==> src/rtl/conf_uart_tx.sv <==
// ----------------------------------------------------------------------------
// conf_uart_tx
// Sends a packet of configuration parameters over one UART line. This is the
// frame format the controller's config receiver expects: a start bit (0),
// 8 data bits MSB first, and a stop bit (1). Frames follow each other with no
// gap. All parameters are latched into a shadow register when the packet is
// accepted, so changes on the input during a packet have no effect.
//
// Ports
//   i_clk        system clock, rising edge
//   i_rst        synchronous, active-high reset
//   i_start      packet request, sampled only while idle (including the done cycle)
//   i_par_in     packed parameters; slice [PAR_NUM-1] is sent first
//   o_uart_data  registered serial line, idle high
//   o_busy       high for the whole packet
//   o_done       one-cycle pulse on the first idle cycle after the last stop bit
// ----------------------------------------------------------------------------
module conf_uart_tx #(
   parameter int unsigned CLKS_PER_BIT = 16,
   parameter int unsigned PAR_NUM      = 6,
   parameter int unsigned PAR_WIDTH    = 8
) (
   input  logic                           i_clk,
   input  logic                           i_rst,
   input  logic                           i_start,
   input  logic [PAR_NUM*PAR_WIDTH-1:0]   i_par_in,
   output logic                           o_uart_data,
   output logic                           o_busy,
   output logic                           o_done
);

   localparam int unsigned PKT_W  = PAR_NUM * PAR_WIDTH;
   localparam int unsigned CLK_W  = (CLKS_PER_BIT > 1) ? $clog2(CLKS_PER_BIT) : 1;
   localparam int unsigned BYTE_W = (PAR_NUM      > 1) ? $clog2(PAR_NUM)      : 1;
   localparam int unsigned BIT_W  = (PAR_WIDTH    > 1) ? $clog2(PAR_WIDTH)    : 1;

   localparam logic [CLK_W-1:0]  CLK_LAST  = CLK_W'(CLKS_PER_BIT - 1);
   localparam logic [BYTE_W-1:0] BYTE_LAST = BYTE_W'(PAR_NUM - 1);
   localparam logic [BIT_W-1:0]  BIT_LAST  = BIT_W'(PAR_WIDTH - 1);

   typedef enum logic [1:0] {
      S_IDLE  = 2'd0,
      S_START = 2'd1,
      S_DATA  = 2'd2,
      S_STOP  = 2'd3
   } state_t;

   state_t               r_state;
   logic [PKT_W-1:0]     r_shadow;
   logic [CLK_W-1:0]     r_clk_cnt;
   logic [BYTE_W-1:0]    r_byte_cnt;
   logic [BIT_W-1:0]     r_bit_cnt;
   logic                 r_uart_data;
   logic                 r_busy;
   logic                 r_done;

   logic [PAR_WIDTH-1:0] w_cur_par;
   logic [BIT_W-1:0]     w_bit_prev;
   logic                 w_bit_end;

   // Byte 0 of the packet is the most significant slice of the shadow register
   always_comb begin
      w_cur_par = '0;
      for (int i = 0; i < int'(PAR_NUM); i++) begin
         if (r_byte_cnt == BYTE_W'(i)) begin
            w_cur_par = r_shadow[(int'(PAR_NUM) - 1 - i) * int'(PAR_WIDTH) +: PAR_WIDTH];
         end
      end
   end

   assign w_bit_end  = (r_clk_cnt == CLK_LAST);
   assign w_bit_prev = r_bit_cnt - BIT_W'(1);

   // Frame sequencer; the line value for the next bit is registered on the
   // same edge as the state change, so the line has no glitches.
   always_ff @(posedge i_clk) begin
      if (i_rst) begin
         r_state     <= S_IDLE;
         r_shadow    <= '0;
         r_clk_cnt   <= '0;
         r_byte_cnt  <= '0;
         r_bit_cnt   <= '0;
         r_uart_data <= 1'b1;
         r_busy      <= 1'b0;
         r_done      <= 1'b0;
      end else begin
         r_done <= 1'b0;
         case (r_state)
            S_IDLE: begin
               r_uart_data <= 1'b1;
               r_busy      <= 1'b0;
               r_clk_cnt   <= '0;
               if (i_start) begin
                  r_shadow    <= i_par_in;
                  r_byte_cnt  <= '0;
                  r_bit_cnt   <= '0;
                  r_state     <= S_START;
                  r_uart_data <= 1'b0;
                  r_busy      <= 1'b1;
               end
            end

            S_START: begin
               if (w_bit_end) begin
                  r_clk_cnt   <= '0;
                  r_bit_cnt   <= BIT_LAST;
                  r_state     <= S_DATA;
                  r_uart_data <= w_cur_par[BIT_LAST];
               end else begin
                  r_clk_cnt <= r_clk_cnt + CLK_W'(1);
               end
            end

            S_DATA: begin
               if (w_bit_end) begin
                  r_clk_cnt <= '0;
                  if (r_bit_cnt == '0) begin
                     r_state     <= S_STOP;
                     r_uart_data <= 1'b1;
                  end else begin
                     r_bit_cnt   <= w_bit_prev;
                     r_uart_data <= w_cur_par[w_bit_prev];
                  end
               end else begin
                  r_clk_cnt <= r_clk_cnt + CLK_W'(1);
               end
            end

            S_STOP: begin
               if (w_bit_end) begin
                  r_clk_cnt <= '0;
                  if (r_byte_cnt < BYTE_LAST) begin
                     // Next frame starts immediately, with no idle bits in between
                     r_byte_cnt  <= r_byte_cnt + BYTE_W'(1);
                     r_state     <= S_START;
                     r_uart_data <= 1'b0;
                  end else begin
                     r_state     <= S_IDLE;
                     r_uart_data <= 1'b1;
                     r_busy      <= 1'b0;
                     r_done      <= 1'b1;
                  end
               end else begin
                  r_clk_cnt <= r_clk_cnt + CLK_W'(1);
               end
            end

            default: begin
               r_state     <= S_IDLE;
               r_uart_data <= 1'b1;
               r_busy      <= 1'b0;
            end
         endcase
      end
   end

   assign o_uart_data = r_uart_data;
   assign o_busy      = r_busy;
   assign o_done      = r_done;

endmodule

==> config.mk <==
export PLATFORM = ihp-sg13g2
export DESIGN_NAME = conf_uart_tx
export DESIGN_NICKNAME = d
export VERILOG_FILES = /design/src/rtl/conf_uart_tx.sv
export SDC_FILE = /design/constraint.sdc
export NUM_CORES = 1
export LEC_CHECK = 0
export ABC_CLOCK_PERIOD_IN_PS = 2100
export BUFFER_PORTS_ARGS = -buffer_cell sg13g2_buf_4
export CELL_PAD_IN_SITES_DETAIL_PLACEMENT = 1
export CELL_PAD_IN_SITES_GLOBAL_PLACEMENT = 1
export CORE_ASPECT_RATIO = 2
export CORE_MARGIN = 17
export CORE_UTILIZATION = 45
export DETAILED_ROUTE_END_ITERATION = 10
export MAX_ROUTING_LAYER = Metal4
export PLACE_DENSITY = 0.9
export REMOVE_ABC_BUFFERS = 1
export SYNTH_ARGS = -nofsm -noshare
export SYNTH_HDL_FRONTEND = slang
export SYNTH_SLANG_ARGS = --single-unit
==> constraint.sdc <==
create_clock -name i_clk -period 2.1 [get_ports i_clk]
set_clock_uncertainty 0.15 [all_clocks]
set_input_delay 0.42 -clock i_clk [delete_from_list [all_inputs] [get_ports i_clk]]
set_output_delay 0.42 -clock i_clk [all_outputs]
set_load 0.02 [all_outputs]
==> ihp-sg13g2_excerpts/config.mk <==
# Some lines of ihp-sg13g2/config.mk
# The design's config.mk overrides what is set with ?=.
export DONT_USE_CELLS += \
sg13g2_lgcp_1 \
sg13g2_sighold \
sg13g2_slgcp_1 \
sg13g2_dfrbp_2
export IO_PLACER_V ?= Metal2
export IO_PLACER_H ?= Metal3
export MIN_ROUTING_LAYER    ?= Metal2
export MAX_ROUTING_LAYER    ?= Metal5
==> ihp-sg13g2_excerpts/tech.lef <==
# Some lines of ihp-sg13g2/lef/sg13g2_tech.lef
LAYER Metal1
  TYPE ROUTING ;
  DIRECTION HORIZONTAL ;
  PITCH 0.42 ;
  WIDTH 0.16 ;
END Metal1
LAYER Metal2
  TYPE ROUTING ;
  DIRECTION VERTICAL ;
  PITCH 0.48 ;
  WIDTH 0.20 ;
END Metal2
LAYER Metal3
  TYPE ROUTING ;
  DIRECTION HORIZONTAL ;
  PITCH 0.42 ;
  WIDTH 0.20 ;
END Metal3
LAYER Metal4
  TYPE ROUTING ;
  DIRECTION VERTICAL ;
  PITCH 0.48 ;
  WIDTH 0.20 ;
END Metal4
LAYER Metal5
  TYPE ROUTING ;
  DIRECTION HORIZONTAL ;
  PITCH 0.42 ;
  WIDTH 0.20 ;
END Metal5
# Some lines of ihp-sg13g2/lef/sg13g2_stdcell.lef
SITE CoreSite
  CLASS CORE ;
  SIZE 0.48 BY 3.78 ;
END CoreSite
==> ihp-sg13g2_excerpts/setRC.tcl <==
# Some lines of ihp-sg13g2/setRC.tcl
# kohm/um and pF/um, for estimates until the routed wires are extracted.
set_layer_rc -layer Metal2 -resistance 2.53519E-03 -capacitance 1.69121E-04
set_layer_rc -layer Metal3 -resistance 1.54329E-03 -capacitance 1.82832E-04
set_layer_rc -layer Metal4 -resistance 6.31424E-04 -capacitance 1.66454E-04
set_layer_rc -layer Metal5 -resistance 6.84051E-04 -capacitance 8.57431E-05
set_wire_rc -signal -resistance 2.07259E-03 -capacitance 1.73072E-04
set_wire_rc -clock -resistance 2.48603E-03 -capacitance 1.44812E-04
==> ihp-sg13g2_excerpts/cells.lib <==
/* Excerpt of the cell library that the flow read, with its values unchanged. Cells: for some kinds
   of gate, the type with the most instances after synthesis of the first run. It also covers part
   of the worst setup path after layout of the first run. Delay tables are given for some arcs of
   that path, cut to the rows and columns near its slews and loads. Where several tables fit an
   arc's edges, the slowest sets its delay; tables that set no delay on this path are left out.
   Other cells, attributes and tables are omitted. */
/* ihp-sg13g2/lib/sg13g2_stdcell_typ_1p20V_25C.lib */
library (sg13g2_stdcell_typ_1p20V_25C) {
  delay_model : table_lookup;
  capacitive_load_unit (1,pf);
  leakage_power_unit : "1pW";
  time_unit : "1ns";
  voltage_unit : "1V";
  nom_temperature : 25;
  nom_voltage : 1.2;
  operating_conditions (sg13g2_stdcell_typ_1p20V_25C) {
    process : 1;
    temperature : 25;
    voltage : 1.2;
  }
  lu_table_template (TIMING_DELAY_7x7ds1) {
    variable_1 : input_net_transition;
    variable_2 : total_output_net_capacitance;
  }
  cell (sg13g2_a21o_1) {
    area : 12.7008;
    pin (X) {
      direction : "output";
      function : "((A1*A2)+B1)";
      timing () {
        related_pin : "B1";
        timing_sense : positive_unate;
        timing_type : combinational;
        when : "(A1 * !A2)";
        cell_rise (TIMING_DELAY_7x7ds1) {
          index_1 ("0.174, 0.3294, 0.6408");
          index_2 ("0.001, 0.0234");
          values ( \
            "0.1082, 0.178382", \
            "0.137853, 0.21279", \
            "0.178423, 0.263195" \
          );
        }
      }
    }
    pin (A1) {
      direction : "input";
      capacitance : 0.00271758;
    }
    pin (A2) {
      direction : "input";
      capacitance : 0.00280734;
    }
    pin (B1) {
      direction : "input";
      capacitance : 0.00263163;
    }
  }
  cell (sg13g2_a21oi_1) {
    area : 9.072;
    cell_leakage_power : 114.477;
    pin (Y) {
      direction : "output";
      function : "!((A1*A2)+B1)";
    }
    pin (A1) {
      direction : "input";
      capacitance : 0.00301392;
    }
    pin (A2) {
      direction : "input";
      capacitance : 0.00304949;
    }
    pin (B1) {
      direction : "input";
      capacitance : 0.00287829;
    }
  }
  cell (sg13g2_buf_1) {
    area : 7.2576;
    cell_leakage_power : 110.317;
    pin (X) {
      direction : "output";
      function : "A";
      timing () {
        related_pin : "A";
        timing_sense : positive_unate;
        timing_type : combinational;
        cell_rise (TIMING_DELAY_7x7ds1) {
          index_1 ("0.0186, 0.0966, 0.174, 0.3294");
          index_2 ("0.039, 0.0648, 0.108");
          values ( \
            "0.158891, 0.230819, 0.350969", \
            "0.192875, 0.26469, 0.385024", \
            "0.214343, 0.286279, 0.406452", \
            "0.246186, 0.317797, 0.437829" \
          );
        }
      }
    }
    pin (A) {
      direction : "input";
      capacitance : 0.00226339;
    }
  }
  cell (sg13g2_dfrbpq_1) {
    area : 48.9888;
    cell_leakage_power : 510.516;
    pin (Q) {
      direction : "output";
      function : "IQ";
    }
    pin (CLK) {
      direction : "input";
      capacitance : 0.00276968;
    }
    pin (D) {
      direction : "input";
      capacitance : 0.00141962;
    }
    pin (RESET_B) {
      direction : "input";
      capacitance : 0.00508666;
    }
    ff (IQ,IQN) {
      clear : "RESET_B'";
      clocked_on : "CLK";
      next_state : "D";
    }
  }
  cell (sg13g2_nand2_1) {
    area : 7.2576;
    cell_leakage_power : 81.2456;
    pin (Y) {
      direction : "output";
      function : "!(A*B)";
    }
    pin (A) {
      direction : "input";
      capacitance : 0.00288593;
    }
    pin (B) {
      direction : "input";
      capacitance : 0.00297812;
    }
  }
  cell (sg13g2_nor2_1) {
    area : 7.2576;
    cell_leakage_power : 82.9235;
    pin (Y) {
      direction : "output";
      function : "!(A+B)";
      timing () {
        related_pin : "B";
        timing_sense : negative_unate;
        timing_type : combinational;
        cell_rise (TIMING_DELAY_7x7ds1) {
          index_1 ("0.0186, 0.0966");
          index_2 ("0.001, 0.0234, 0.039");
          values ( \
            "0.0354437, 0.167884, 0.257977", \
            "0.0583183, 0.203188, 0.293381" \
          );
        }
      }
    }
    pin (A) {
      direction : "input";
      capacitance : 0.00304068;
    }
    pin (B) {
      direction : "input";
      capacitance : 0.00291906;
    }
  }
  cell (sg13g2_o21ai_1) {
    area : 9.072;
    pin (Y) {
      direction : "output";
      function : "!((A1+A2)*B1)";
      timing () {
        related_pin : "B1";
        timing_sense : negative_unate;
        timing_type : combinational;
        when : "(!A1 * A2)";
        cell_fall (TIMING_DELAY_7x7ds1) {
          index_1 ("0.174, 0.3294");
          index_2 ("0.0234, 0.039");
          values ( \
            "0.198658, 0.268314", \
            "0.250706, 0.332275" \
          );
        }
      }
    }
    pin (A1) {
      direction : "input";
      capacitance : 0.00337155;
    }
    pin (A2) {
      direction : "input";
      capacitance : 0.0033406;
    }
    pin (B1) {
      direction : "input";
      capacitance : 0.00320963;
    }
  }
}
Yosys cells after proc, flatten, opt, wreduce, memory -nomap -nowiden
Index checks and enable logic that the tools add are counted.
{ "word_totals": {"ff_bits": 63, "input_bits": 51, "out_inout_bits": 3, "elab_cells": 81} }
{ "op_classes": {"add_sub_neg": 3, "n_lt_le_gt_ge": 2, "eq_ne": 17, "n_mux": 36, "bitwise": 2, "n_reduce_logical": 13} }
{ "op_table": {"columns": ["operator", "count"], "rows": [
  ["8-bit 2-to-1 mux", 6],
  ["3-bit 2-to-1 mux", 6],
  ["2-bit inequality test, second input constant", 8],
  ["1-bit 2-to-1 mux", 11],
  ["2-bit 2-to-1 mux", 5],
  ["5-bit AND reduction", 2],
  ["3-bit one-hot mux with 3 select lines", 1],
  ["2-bit one-hot mux with 4 select lines", 1],
  ["4-bit one-hot mux with 2 select lines", 1],
  ["3-bit by 2-bit == test with 1-bit output, second input constant", 2],
  ["3-bit == test, second input constant", 2],
  ["3-bit logical NOT", 2],
  ["3-bit one-hot mux with 2 select lines", 1],
  ["3-bit AND reduction", 2],
  ["3-bit OR reduction", 2],
  ["4-bit by 1-bit adder with 4-bit output, second input constant", 1],
  ["2-bit == test, second input constant", 2],
  ["4-bit == test, second input constant", 1],
  ["3-bit by 4-bit less-than comparator with 1-bit output, second input constant", 1],
  ["4-bit 2-to-1 mux", 1],
  ["1-bit one-hot mux with 4 select lines", 1],
  ["4-bit AND reduction", 1],
  ["3-bit by 1-bit adder with 3-bit output, second input constant", 1],
  ["1-bit binary-select mux with 3-bit select", 1],
  ["other kinds (10)", 11]
]} }

Depth between registers and ports, before layout
Gate-level depths: netlist of the first run.
{ "logic_depth": {"word_depth": 12, "mapped_depth": 7, "mapped_depth_nobuf": 5} }

Worst setup path before layout of the first run
OpenSTA, ideal clock, no wires.
{ "synth_timing": {"path_type": "input -> register", "startpoint": "in i_rst", "endpoint": "reg r_uart_data (netlist: o_uart_data)", "setup_time_ns": 0.121, "arrival_time_ns": 0.971, "required_ns": 1.829, "slack_ns": 0.858, "cell_stages": 6, "n_path_buf": 1, "cell_sequence": "buf_1 > nor2_1 > nand2_1 > nand3_1 > or4_1 > nand4_1"} }
{ "synth_rtl": {"columns": ["item", "line", "rtl"], "rows": [
  ["start: declaration", "24", "input logic i_rst,"],
  ["end signal: assignment", "108", "r_uart_data <= w_cur_par[BIT_LAST];"],
  ["end signal: assignment", "122", "r_uart_data <= w_cur_par[w_bit_prev];"],
  ["end: declaration", "53", "logic r_uart_data;"]
]} }

Final worst setup path of the first run
{ "layout_timing": {"startpoint": "reg r_byte_cnt[2]", "endpoint": "reg r_byte_cnt[0]"} }
{ "layout_between": {"elab_chain_cells": 3} }
{ "layout_lines": {"columns": ["item", "line", "rtl"], "rows": [
  ["start: declaration", "51", "logic [BYTE_W-1:0] r_byte_cnt;"],
  ["start signal: assignment", "134", "r_byte_cnt <= r_byte_cnt + BYTE_W'(1);"],
  ["3-bit less-than comparator", "132", "if (r_byte_cnt < BYTE_LAST) begin"],
  ["2-bit inequality test (no line)", null, null],
  ["4-bit AND reduction (no line)", null, null]
]} }
No other way between the ends.
A chain may end at the register's enable or synchronous reset.

Cells and area after synthesis of the first run, for the excerpt's cell types
{ "synth_cell_usage": {"columns": ["cell_type", "count", "total_area_um2"], "rows": [
  ["nand2_1", 109, 791.1],
  ["dfrbpq_1", 63, 3086.3],
  ["a21oi_1", 60, 544.3],
  ["buf_1", 17, 123.4],
  ["nor2_1", 17, 123.4],
  ["o21ai_1", 11, 99.8],
  ["a21o_1", 2, 25.4],
  ["other types (24)", 101, 1204.6],
  ["all cells", 380, 5998.3]
]} }

Worst setup path after layout of the first run, arc by arc
Loads are pin plus wire capacitance. Wire resistance can move a delay away from a plain table lookup.
{ "layout_launch": {"path_type": "register -> register", "launch_clock_arrival_ns": 0.2837} }
{ "layout_arcs": {"columns": ["cell_type", "arc", "edge_in_out", "input_wire_delay_ns", "input_transition_ns", "load_cap_pF", "arc_delay_ns"], "rows": [
  ["dfrbpq_1", "CLK->Q", "rise->rise", 0.0000, 0.0258, 0.0276, 0.2363],
  ["buf_1", "A->X", "rise->rise", 0.0006, 0.1176, 0.0472, 0.2208],
  ["o21ai_1", "B1->Y", "rise->fall", 0.0003, 0.1972, 0.0291, 0.2323],
  ["o21ai_1", "A1->Y", "fall->rise", 0.0004, 0.1968, 0.0242, 0.2967],
  ["a21o_1", "B1->X", "rise->rise", 0.0002, 0.2698, 0.0042, 0.1371],
  ["a22oi_1", "B1->Y", "rise->fall", 0.0000, 0.0403, 0.0063, 0.0692],
  ["nor2_1", "B->Y", "fall->rise", 0.0001, 0.0879, 0.0029, 0.0679]
]} }
{ "layout_path_end": {"arrival_time_ns": 1.5457, "required_ns": 2.1100, "slack_ns": 0.5643} }

==> results of run 1 <==
## power by group
part / total (W) / internal (W) / switching [W]
registers: 0.00172 / 0.00170 / 0.0000219
logic: 0.000204 / 0.0000934 / 0.000110
clock network: 0.00156 / 0.00114 / 0.000421
## layer usage
layer   part of all wire, %  vias up  track usage (%)  wire length (um)
Metal1                    -     1564                -                 -
Metal2                   61     1380            26.38              8107
Metal3                   33       81            10.10              4413
Metal4                  6.3        0           0.3548               836
Metal5                    0        -                -                 0
## layout by cell type, fill, tap and decap left out, types with 10 or more instances in the layout
cell type / count
dfrbpq_1: 63
buf_4: 53
buf_16: 16
a21oi_1: 60
mux2_1: 14
o21ai_1: 11
inv_1: 10
tiehi: 63
nand2_1: 109
buf_1: 36
nor2_1: 17
## final timing paths
kind	endpoint	slack, ns	cells past startpoint
max	r_byte_cnt[0]	0.56	6
min	r_shadow[44]	0.14	2
max reg2reg	r_byte_cnt[0]	0.56	6
min reg2reg	r_shadow[17]	0.15	2
## cell families (layout without fill, tap and decap cells)
family	count (synthesis)	count (layout)	synth area share, %
AO/OA/AOI/OAI	85	85	13.82
XOR/XNOR	4	4	0.9680
multiplexers	16	16	5.505
other	1	63	0.1210
buffers and inverters	39	118	5.173
flip-flops	63	63	51.45
AND/OR/NAND/NOR	172	172	22.96
## critical path: stages, from the launching register on
cell	delay, ns
dfrbpq_1	0.24
buf_1	0.22
o21ai_1	0.23
o21ai_1	0.30
a21o_1	0.14
a22oi_1	0.07
nor2_1	0.07
## metrics by stage
step	hold slack (ns)	std cells
5_1_grt	0.1145	521
4_1_cts	0.1169	521
2_1_floorplan	0.1190	412
3_3_place_gp	0.1335	503
6_report	0.1387	521
3_5_place_dp	0.1407	503
## sequential cells by signal, summed over array words and instances (netlist names)
signal	count
o_busy	1
o_done	1
o_uart_data	1
r_bit_cnt	3
r_byte_cnt	3
r_clk_cnt	4
r_shadow	48
r_state	2
## cell type report
cell class / instances / share of cell area [%]
Tie cell: 63 / 5.722
Multi-Input combinational cell: 277 / 32.47
Timing Repair Buffer: 91 / 13.12
Sequential cell: 63 / 38.62
Inverter: 9 / 0.6131
Clock inverter: 1 / 0.06812
Clock buffer: 17 / 9.378
==> impl_metrics.py, run 1 <==
metrics = {
    "run_status": {
        "status": "finished with violations",
        "violations": "fanout limit",
    },
    "global_route": {
        "grt_pass1_vias": 3234,
        "grt_max_degree": 17,
        "grt-ovfl-total": 0,
        "grt_pass1_wl_um": 21500,
        "grt_antenna_before_repair": 0,
        "grt_use_total_pct": 12.05,
    },
    "synth": {
        "yosys-top-cells-count": "nand2_1 (109), dfrbpq_1 (63), a21oi_1 (60)",
        "synth_cell_types": 31,
        "synth_seq_area_share_pct": 51.45,
        "synth_area_um2": 5998,
        "yosys.area.top_type": "dfrbpq_1",
        "synthFlopType": "dfrbpq_1",
        "avgSynthCellArea_um2": 15.79,
        "ys_top_cells_by_area": "dfrbpq_1 (51%), nand2_1 (13%), a21oi_1 (9.1%)",
        "synth.top_cell.area_share_pct": 51.45,
        "synth_seq_cells": 63,
        "yosysMostFrequentCell": "nand2_1",
        "synth_warnings": 1,
        "synthesis.instances": 380,
    },
    "clock_tree": {
        "cts_sinks": 63,
        "clk_latency_ns": 0.29,
        "clk_path_buf_depth": 2,
        "cts_hold_buf": 0,
        "cts_tree": "built",
        "cts_made_buffers": 17,
        "clk_pin_slew_worst_paths_ns": 0.03,
        "cts_root_buf": "buf_8",
        "ctsResizeCount": 0,
        "postCtsSetupRepairBufs": 0,
        "h-tree-depth": 4,
    },
    "timing": {
        "drv_fanout": 1,
        "worst_pin_slew_ns": 0.4361,
        "fmax_mhz": 651.2,
        "period_share_pct": 73.13,
        "final-max-slew-violation-count": 0,
        "hold_viol_final": 0,
        "rsz0062_at_grt": "false",
        "final.setup.tns_ns": 0,
        "setup_viol": 0,
        "post-route-min-period_ns": 1.536,
        "relSlewSlack_pct": 82.61,
        "worst_slack_ns": 0.5643,
    },
    "cells_and_area": {
        "nFillCells": 886,
        "final_core_util_pct": 62.05,
        "num_antenna_cells": 0,
        "final_area_um2": 7991,
        "fin_nets": 573,
        "seqCellArea_um2": 3086,
        "multiInputGateArea_um2": 2595,
        "drive_gt1_share_pct": 13.82,
        "area_delta_synth_final_pct": 33.21,
    },
    "power_and_ir_drop": {
        "p_total_w": 0.003483,
        "peakVddDrop_v": 0.004410,
        "power_per_cell_area_nw_per_um2": 435.9,
        "p_leak_nw": 294.4,
    },
    "worst_setup_path": {
        "worstPathRequired_ns": 2.11,
        "r2r-start": "r_byte_cnt[2]",
        "crit_type": "reg2reg",
        "startpoint": "r_byte_cnt[2]",
        "start_kind": "flop",
        "cp-end-kind": "flop",
        "crit_arrival_ns": 1.55,
        "critPathMaxFanout": 8,
    },
    "die": {
        "die-area_um2": 22810,
        "coreArea_um2": 12880,
        "initial_utilization_pct": 46.58,
        "fp.dieW_um": 115.6,
        "n_tap_cell": 0,
        "ioPinCount": 54,
        "row_count": 42,
        "die_h_um": 197.3,
    },
    "min_path": {
        "min_path_type": "in2reg",
        "worstHoldStart": "i_rst",
    },
    "detailed_routing": {
        "wl_per_cell_um": 25.64,
        "finalWirelength_um": 13360,
        "vias": 3025,
        "antenna_left": 0,
        "drt_iter0_markers": 193,
        "vias_per_cell": 5.806,
        "drc": 0,
        "first_pass_iters": 4,
    },
    "placement": {
        "postPlaceCellArea_um2": 7236,
        "place.gp.congestion": 0.6101,
        "dpl.hpwl_um": 10290,
        "io_buffers": 53,
        "pre_cts_slack_ns": 0.5776,
    },
    "flow_run": {
        "maxCapViolCount": 0,
    },
}
(Power assumes the default switching activity.)
==> run 2, diff against run 1 <==
Settings changed: ABC_CLOCK_PERIOD_IN_PS 2100 to 1250, CORE_UTILIZATION 45 to 41, PLACE_DENSITY 0.9 to 0.87.
Clock period 2.1 ns to 1.25 ns, I/O delays scaled along.
==> impl_metrics.py, run 2 (synthesized netlist as in run 1, its figures left out) <==
metrics = {
    "placement": {
        "io_buffers": 53,
        "pre_cts_slack_ns": -0.05230,
        "postPlaceCellArea_um2": 7421,
        "dpl.hpwl_um": 10880,
        "place.gp.congestion": 0.6070,
    },
    "cells_and_area": {
        "final_area_um2": 9126,
        "area_delta_synth_final_pct": 52.15,
        "layout_commonest_cell": "nand2_1",
        "fin_nets": 641,
        "nFillCells": 912,
        "largest_reg_flops": 48,
        "regMostFlops": "r_shadow",
        "multiInputGateArea_um2": 2645,
        "num_antenna_cells": 0,
        "layout_common_cells": "nand2_1 (108), tiehi (63), buf_4 (62)",
        "drive_gt1_share_pct": 19.52,
        "seqCellArea_um2": 3095,
        "reg.largest.list": "r_shadow: 48 flops, r_clk_cnt: 4 flops",
    },
    "detailed_routing": {
        "wl_per_cell_um": 29.05,
        "vias_per_cell": 5.852,
        "drc": 0,
        "finalWirelength_um": 17110,
        "drt_iter0_markers": 222,
        "antenna_left": 0,
        "first_pass_iters": 4,
        "vias": 3447,
    },
    "clock_tree": {
        "clk_pin_slew_worst_paths_ns": 0.03,
        "cts_root_buf": "buf_8",
        "cts_made_buffers": 17,
        "cts_tree": "built",
        "clk_latency_ns": 0.30,
        "cts_sinks": 63,
        "h-tree-depth": 4,
        "clk_path_buf_depth": 2,
    },
    "timing": {
        "hold_viol_final": 0,
        "drv_fanout": 1,
        "period_share_pct": 107.1,
        "final-max-slew-violation-count": 0,
        "rsz0062_at_grt": "true",
        "worst_slack_ns": -0.08873,
        "relSlewSlack_pct": 89.62,
        "post-route-min-period_ns": 1.339,
        "setup_viol": 4,
        "whs_ns": 0.01890,
        "fmax_mhz": 747.0,
        "worst_pin_slew_ns": 0.2602,
    },
    "global_route": {
        "grt_pass1_vias": 3473,
        "grt_use_total_pct": 13.46,
        "grt_max_degree": 17,
        "grt-ovfl-total": 0,
        "grt_pass1_wl_um": 25260,
        "grt_antenna_before_repair": 0,
    },
    "die": {
        "row_count": 44,
        "ioPinCount": 54,
        "die-area_um2": 24510,
        "coreArea_um2": 14130,
        "initial_utilization_pct": 42.45,
        "die_h_um": 205.1,
        "n_tap_cell": 0,
        "fp.dieW_um": 119.5,
    },
    "run_status": {
        "violations": "fanout limit, setup timing",
        "status": "finished with violations",
    },
    "power_and_ir_drop": {
        "swShare_pct": 16.73,
        "power.switching_w": 0.001010,
        "peakVddDrop_v": 0.006135,
        "power.internal_w": 0.005027,
        "p_total_w": 0.006037,
        "p_leak_nw": 318.6,
        "power_per_cell_area_nw_per_um2": 661.5,
        "power_frac_seq_pct": 48.1,
        "pwr-share-clk_pct": 43.9,
        "combinationalPowerShare_pct": 8.0,
    },
    "worst_setup_path": {
        "cp-end-kind": "flop",
        "start_kind": "flop",
        "crit_type": "reg2reg",
        "crit_arrival_ns": 1.36,
        "critPathMaxFanout": 5,
        "worstPathRequired_ns": 1.27,
    },
    "min_path": {
        "min_path_type": "in2reg",
    },
    "flow_run": {
        "maxCapViolCount": 0,
    },
}
==> run 2: cell types whose count changed in the layout (fill, tap and decap cells not counted), moves of 2 or more <==
cell | before | now
dfrbpq_1 | 63 | 58
buf_4 | 53 | 62
nor2_2 | 0 | 6
buf_8 | 1 | 7
buf_2 | 2 | 13
nor2_1 | 17 | 11
dlygate4sd3_1 | 0 | 44
buf_1 | 36 | 34
dfrbpq_2 | 0 | 5
==> run 2: final timing paths <==
check,startpoint,end,slack (ns),cells past startpoint
max,r_byte_cnt[0],r_byte_cnt[2],-0.09,8
min,i_par_in[11],r_shadow[11],0.02,3
max reg2reg,r_byte_cnt[0],r_byte_cnt[2],-0.09,8
min reg2reg,r_shadow[29],r_shadow[29],0.16,2
==> run 2: what timing repair did <==
item / CTS / global route
hold buffers: 43 / 1
setup endpoints to repair: 6 / 42
setup buffers: 1 / 10
endpoints found under the hold margin: 43 / 1
pin swaps: 3 / 13
resized for setup: 4 / 29
==> run 2: per-stage QoR <==
| stage | util [%] | instances | TNS, ns |
|---|---|---|---|
| after floorplan | - | 412 | -22.56 |
| after global placement | 52.52 | 516 | 0 |
| after detailed placement | 52.52 | 516 | -0.06120 |
| after CTS | 62.96 | 578 | -0.03777 |
| after global routing | 64.59 | 589 | -0.5713 |
| final | 64.59 | 589 | -0.2441 |
==> run 2: power groups by stage <==
stage	combinational (W)	sequential, W	clock (W)
after floorplan	0.000151	0.00290	0
after global placement	0.000338	0.00292	0
after detailed placement	0.000353	0.00292	0
after CTS	0.000443	0.00290	0.00267
after global routing	0.000524	0.00291	0.00276
final	0.000482	0.00290	0.00265
==> run 2: worst max-delay path, stage by stage, from the launching register on <==
cell      delay, ns
dfrbpq_2       0.19
buf_2          0.10
o21ai_1        0.11
buf_2          0.11
o21ai_1        0.16
buf_1          0.12
nor2_1         0.07
nand3_1        0.11
a21oi_2        0.08
==> run 2: cell type report <==
| type | count | area share, % |
|---|---|---|
| inverters | 9 | 0.5368 |
| tie cells | 63 | 5.010 |
| repair buffers | 159 | 23.28 |
| flip-flops and latches | 63 | 33.92 |
| multi-input cells | 277 | 28.99 |
| clock inverters | 1 | 0.05964 |
| clock buffers | 17 | 8.211 |
==> run 2: layer usage <==
layer | global-route usage [%] | wire, um | share of wire (%)
Metal2 | 30.95 | 11080 | 65
Metal3 | 9.948 | 4956 | 29
Metal4 | 0.4331 | 1082 | 6.3
Metal5 | - | 0 | 0
==> run 3, diff against run 2 <==
Settings changed: BUFFER_PORTS_ARGS -buffer_cell sg13g2_buf_4 to default, CORE_UTILIZATION 41 to 44, DONT_BUFFER_PORTS from default to 1, PLACE_DENSITY 0.87 to 0.86.
==> impl_metrics.py, run 3 (synthesized netlist as in run 1, its figures left out) <==
metrics = {
    "cells_and_area": {
        "largest_reg_flops": 48,
        "nFillCells": 841,
        "layout_commonest_cell": "nand2_1",
        "regMostFlops": "r_shadow",
        "drive_gt1_share_pct": 10.13,
        "area_delta_synth_final_pct": 42.20,
        "seqCellArea_um2": 3092,
        "reg.largest.list": "r_shadow: 48 flops, r_clk_cnt: 4 flops",
        "num_antenna_cells": 0,
        "layout_common_cells": "nand2_1 (108), tiehi (63), a21oi_1 (60), dfrbpq_1 (60), dlygate4sd3_1 (52)",
        "final_area_um2": 8529,
        "fin_nets": 595,
        "multiInputGateArea_um2": 2618,
    },
    "detailed_routing": {
        "wl_per_cell_um": 30.58,
        "finalWirelength_um": 16610,
        "vias": 3366,
        "first_pass_iters": 4,
        "drt_iter0_markers": 274,
        "vias_per_cell": 6.199,
        "drc": 0,
        "antenna_left": 0,
    },
    "clock_tree": {
        "cts_sinks": 63,
        "h-tree-depth": 4,
        "clk_path_buf_depth": 2,
        "clk_pin_slew_worst_paths_ns": 0.03,
        "clk_latency_ns": 0.29,
        "cts_made_buffers": 17,
        "cts_tree": "built",
        "cts_root_buf": "buf_8",
    },
    "global_route": {
        "grt-ovfl-total": 0,
        "grt_max_degree": 65,
        "grt_pass1_vias": 3121,
        "grt_antenna_before_repair": 0,
        "grt_use_total_pct": 11.95,
        "grt_pass1_wl_um": 21250,
    },
    "worst_setup_path": {
        "worstPathRequired_ns": 1.25,
        "r2r-start": "r_byte_cnt[0]",
        "crit_type": "reg2reg",
        "start_kind": "flop",
        "critPathMaxFanout": 8,
        "cp-end-kind": "flop",
        "crit_arrival_ns": 1.39,
        "startpoint": "r_byte_cnt[0]",
    },
    "run_status": {
        "status": "finished with violations",
        "violations": "hold timing, fanout limit, setup timing",
    },
    "power_and_ir_drop": {
        "peakVddDrop_v": 0.008112,
        "p_total_w": 0.005948,
        "power_per_cell_area_nw_per_um2": 697.3,
        "combinationalPowerShare_pct": 7.0,
        "p_leak_nw": 306.8,
        "power.switching_w": 0.0009729,
        "swShare_pct": 16.36,
        "power_frac_seq_pct": 48.7,
        "power.internal_w": 0.004975,
        "pwr-share-clk_pct": 44.3,
    },
    "min_path": {
        "worstHoldStart": "i_rst",
        "min_path_type": "in2reg",
    },
    "timing": {
        "whs_ns": -0.01417,
        "drv_fanout": 2,
        "relSlewSlack_pct": 89.70,
        "worst_pin_slew_ns": 0.2583,
        "hold_viol_final": 30,
        "period_share_pct": 111.8,
        "post-route-min-period_ns": 1.397,
        "rsz0062_at_grt": "true",
        "setup_viol": 5,
        "final-max-slew-violation-count": 0,
        "worst_slack_ns": -0.1472,
        "fmax_mhz": 715.7,
    },
    "die": {
        "ioPinCount": 54,
        "fp.dieW_um": 116.6,
        "initial_utilization_pct": 44.96,
        "n_tap_cell": 0,
        "row_count": 43,
        "coreArea_um2": 13340,
        "die-area_um2": 23210,
        "die_h_um": 199.1,
    },
    "placement": {
        "dpl.hpwl_um": 9905,
        "io_buffers": 0,
        "place.gp.congestion": 0.5935,
        "postPlaceCellArea_um2": 6682,
    },
    "flow_run": {
        "maxCapViolCount": 0,
    },
}
-- run 3: timing repair --
action	4_1_cts	5_1_grt
pin swaps	6	12
resized for setup	14	15
hold endpoints to repair	62	60
hold buffers	16	37
setup endpoints to repair	37	53
setup buffers	4	8
-- run 3: layout make-up --
class                      instances  share of cell area [%]
tie                               63                   5.361
inverter                           9                  0.5743
sequential                        63                   36.25
multi-input combinational        277                   30.70
clock buffer                      17                   8.785
timing repair buffer             113                   18.27
clock inverter                     1                 0.06382
-- run 3: worst max-delay path, stage by stage (launching register included) --
cell and delay (ns):
dfrbpq_2 0.23, buf_8 0.12, mux2_1 0.18, a22oi_1 0.12, o21ai_1 0.09, a221oi_1 0.20
nand4_1 0.17
-- run 3: path summary, 6_finish.rpt --
kind / end / slack, ns / depth (start not counted)
setup reg to reg: o_uart_data / -0.15 / 6
hold / removal: r_shadow[8] / -0.01 / 2
setup / recovery: o_uart_data / -0.15 / 6
hold reg to reg: r_shadow[45] / 0.15 / 2
-- run 3: per-stage QoR --
step                utilization (%)  worst slack [ns]  setup TNS [ns]  instances
floorplan                         -           -0.4968          -22.56        412
global placement              50.09          -0.03132        -0.03132        460
detailed placement            50.09          -0.08365         -0.6286        460
CTS                           58.28       0.000002442               0        498
global route                  63.93           -0.1999         -0.7915        543
finish                        63.93           -0.1472         -0.3449        543
-- run 3: power groups by stage --
stage                     logic [W]  clock network, W  registers (W)
after floorplan            0.000151                 0        0.00290
after global placement     0.000246                 0        0.00291
after detailed placement   0.000258                 0        0.00292
after CTS                  0.000295           0.00265        0.00289
after global routing       0.000457           0.00275        0.00290
final                      0.000418           0.00263        0.00290
-- run 3: layer usage --
metal,track usage (%),vias to the layer above,share of wire [%],routed length (um)
Metal2,26.45,1565,56,9360
Metal4,0.8921,0,12,1925
Metal1,-,1613,-,-
Metal3,9.416,188,32,5320
Metal5,-,-,0,0
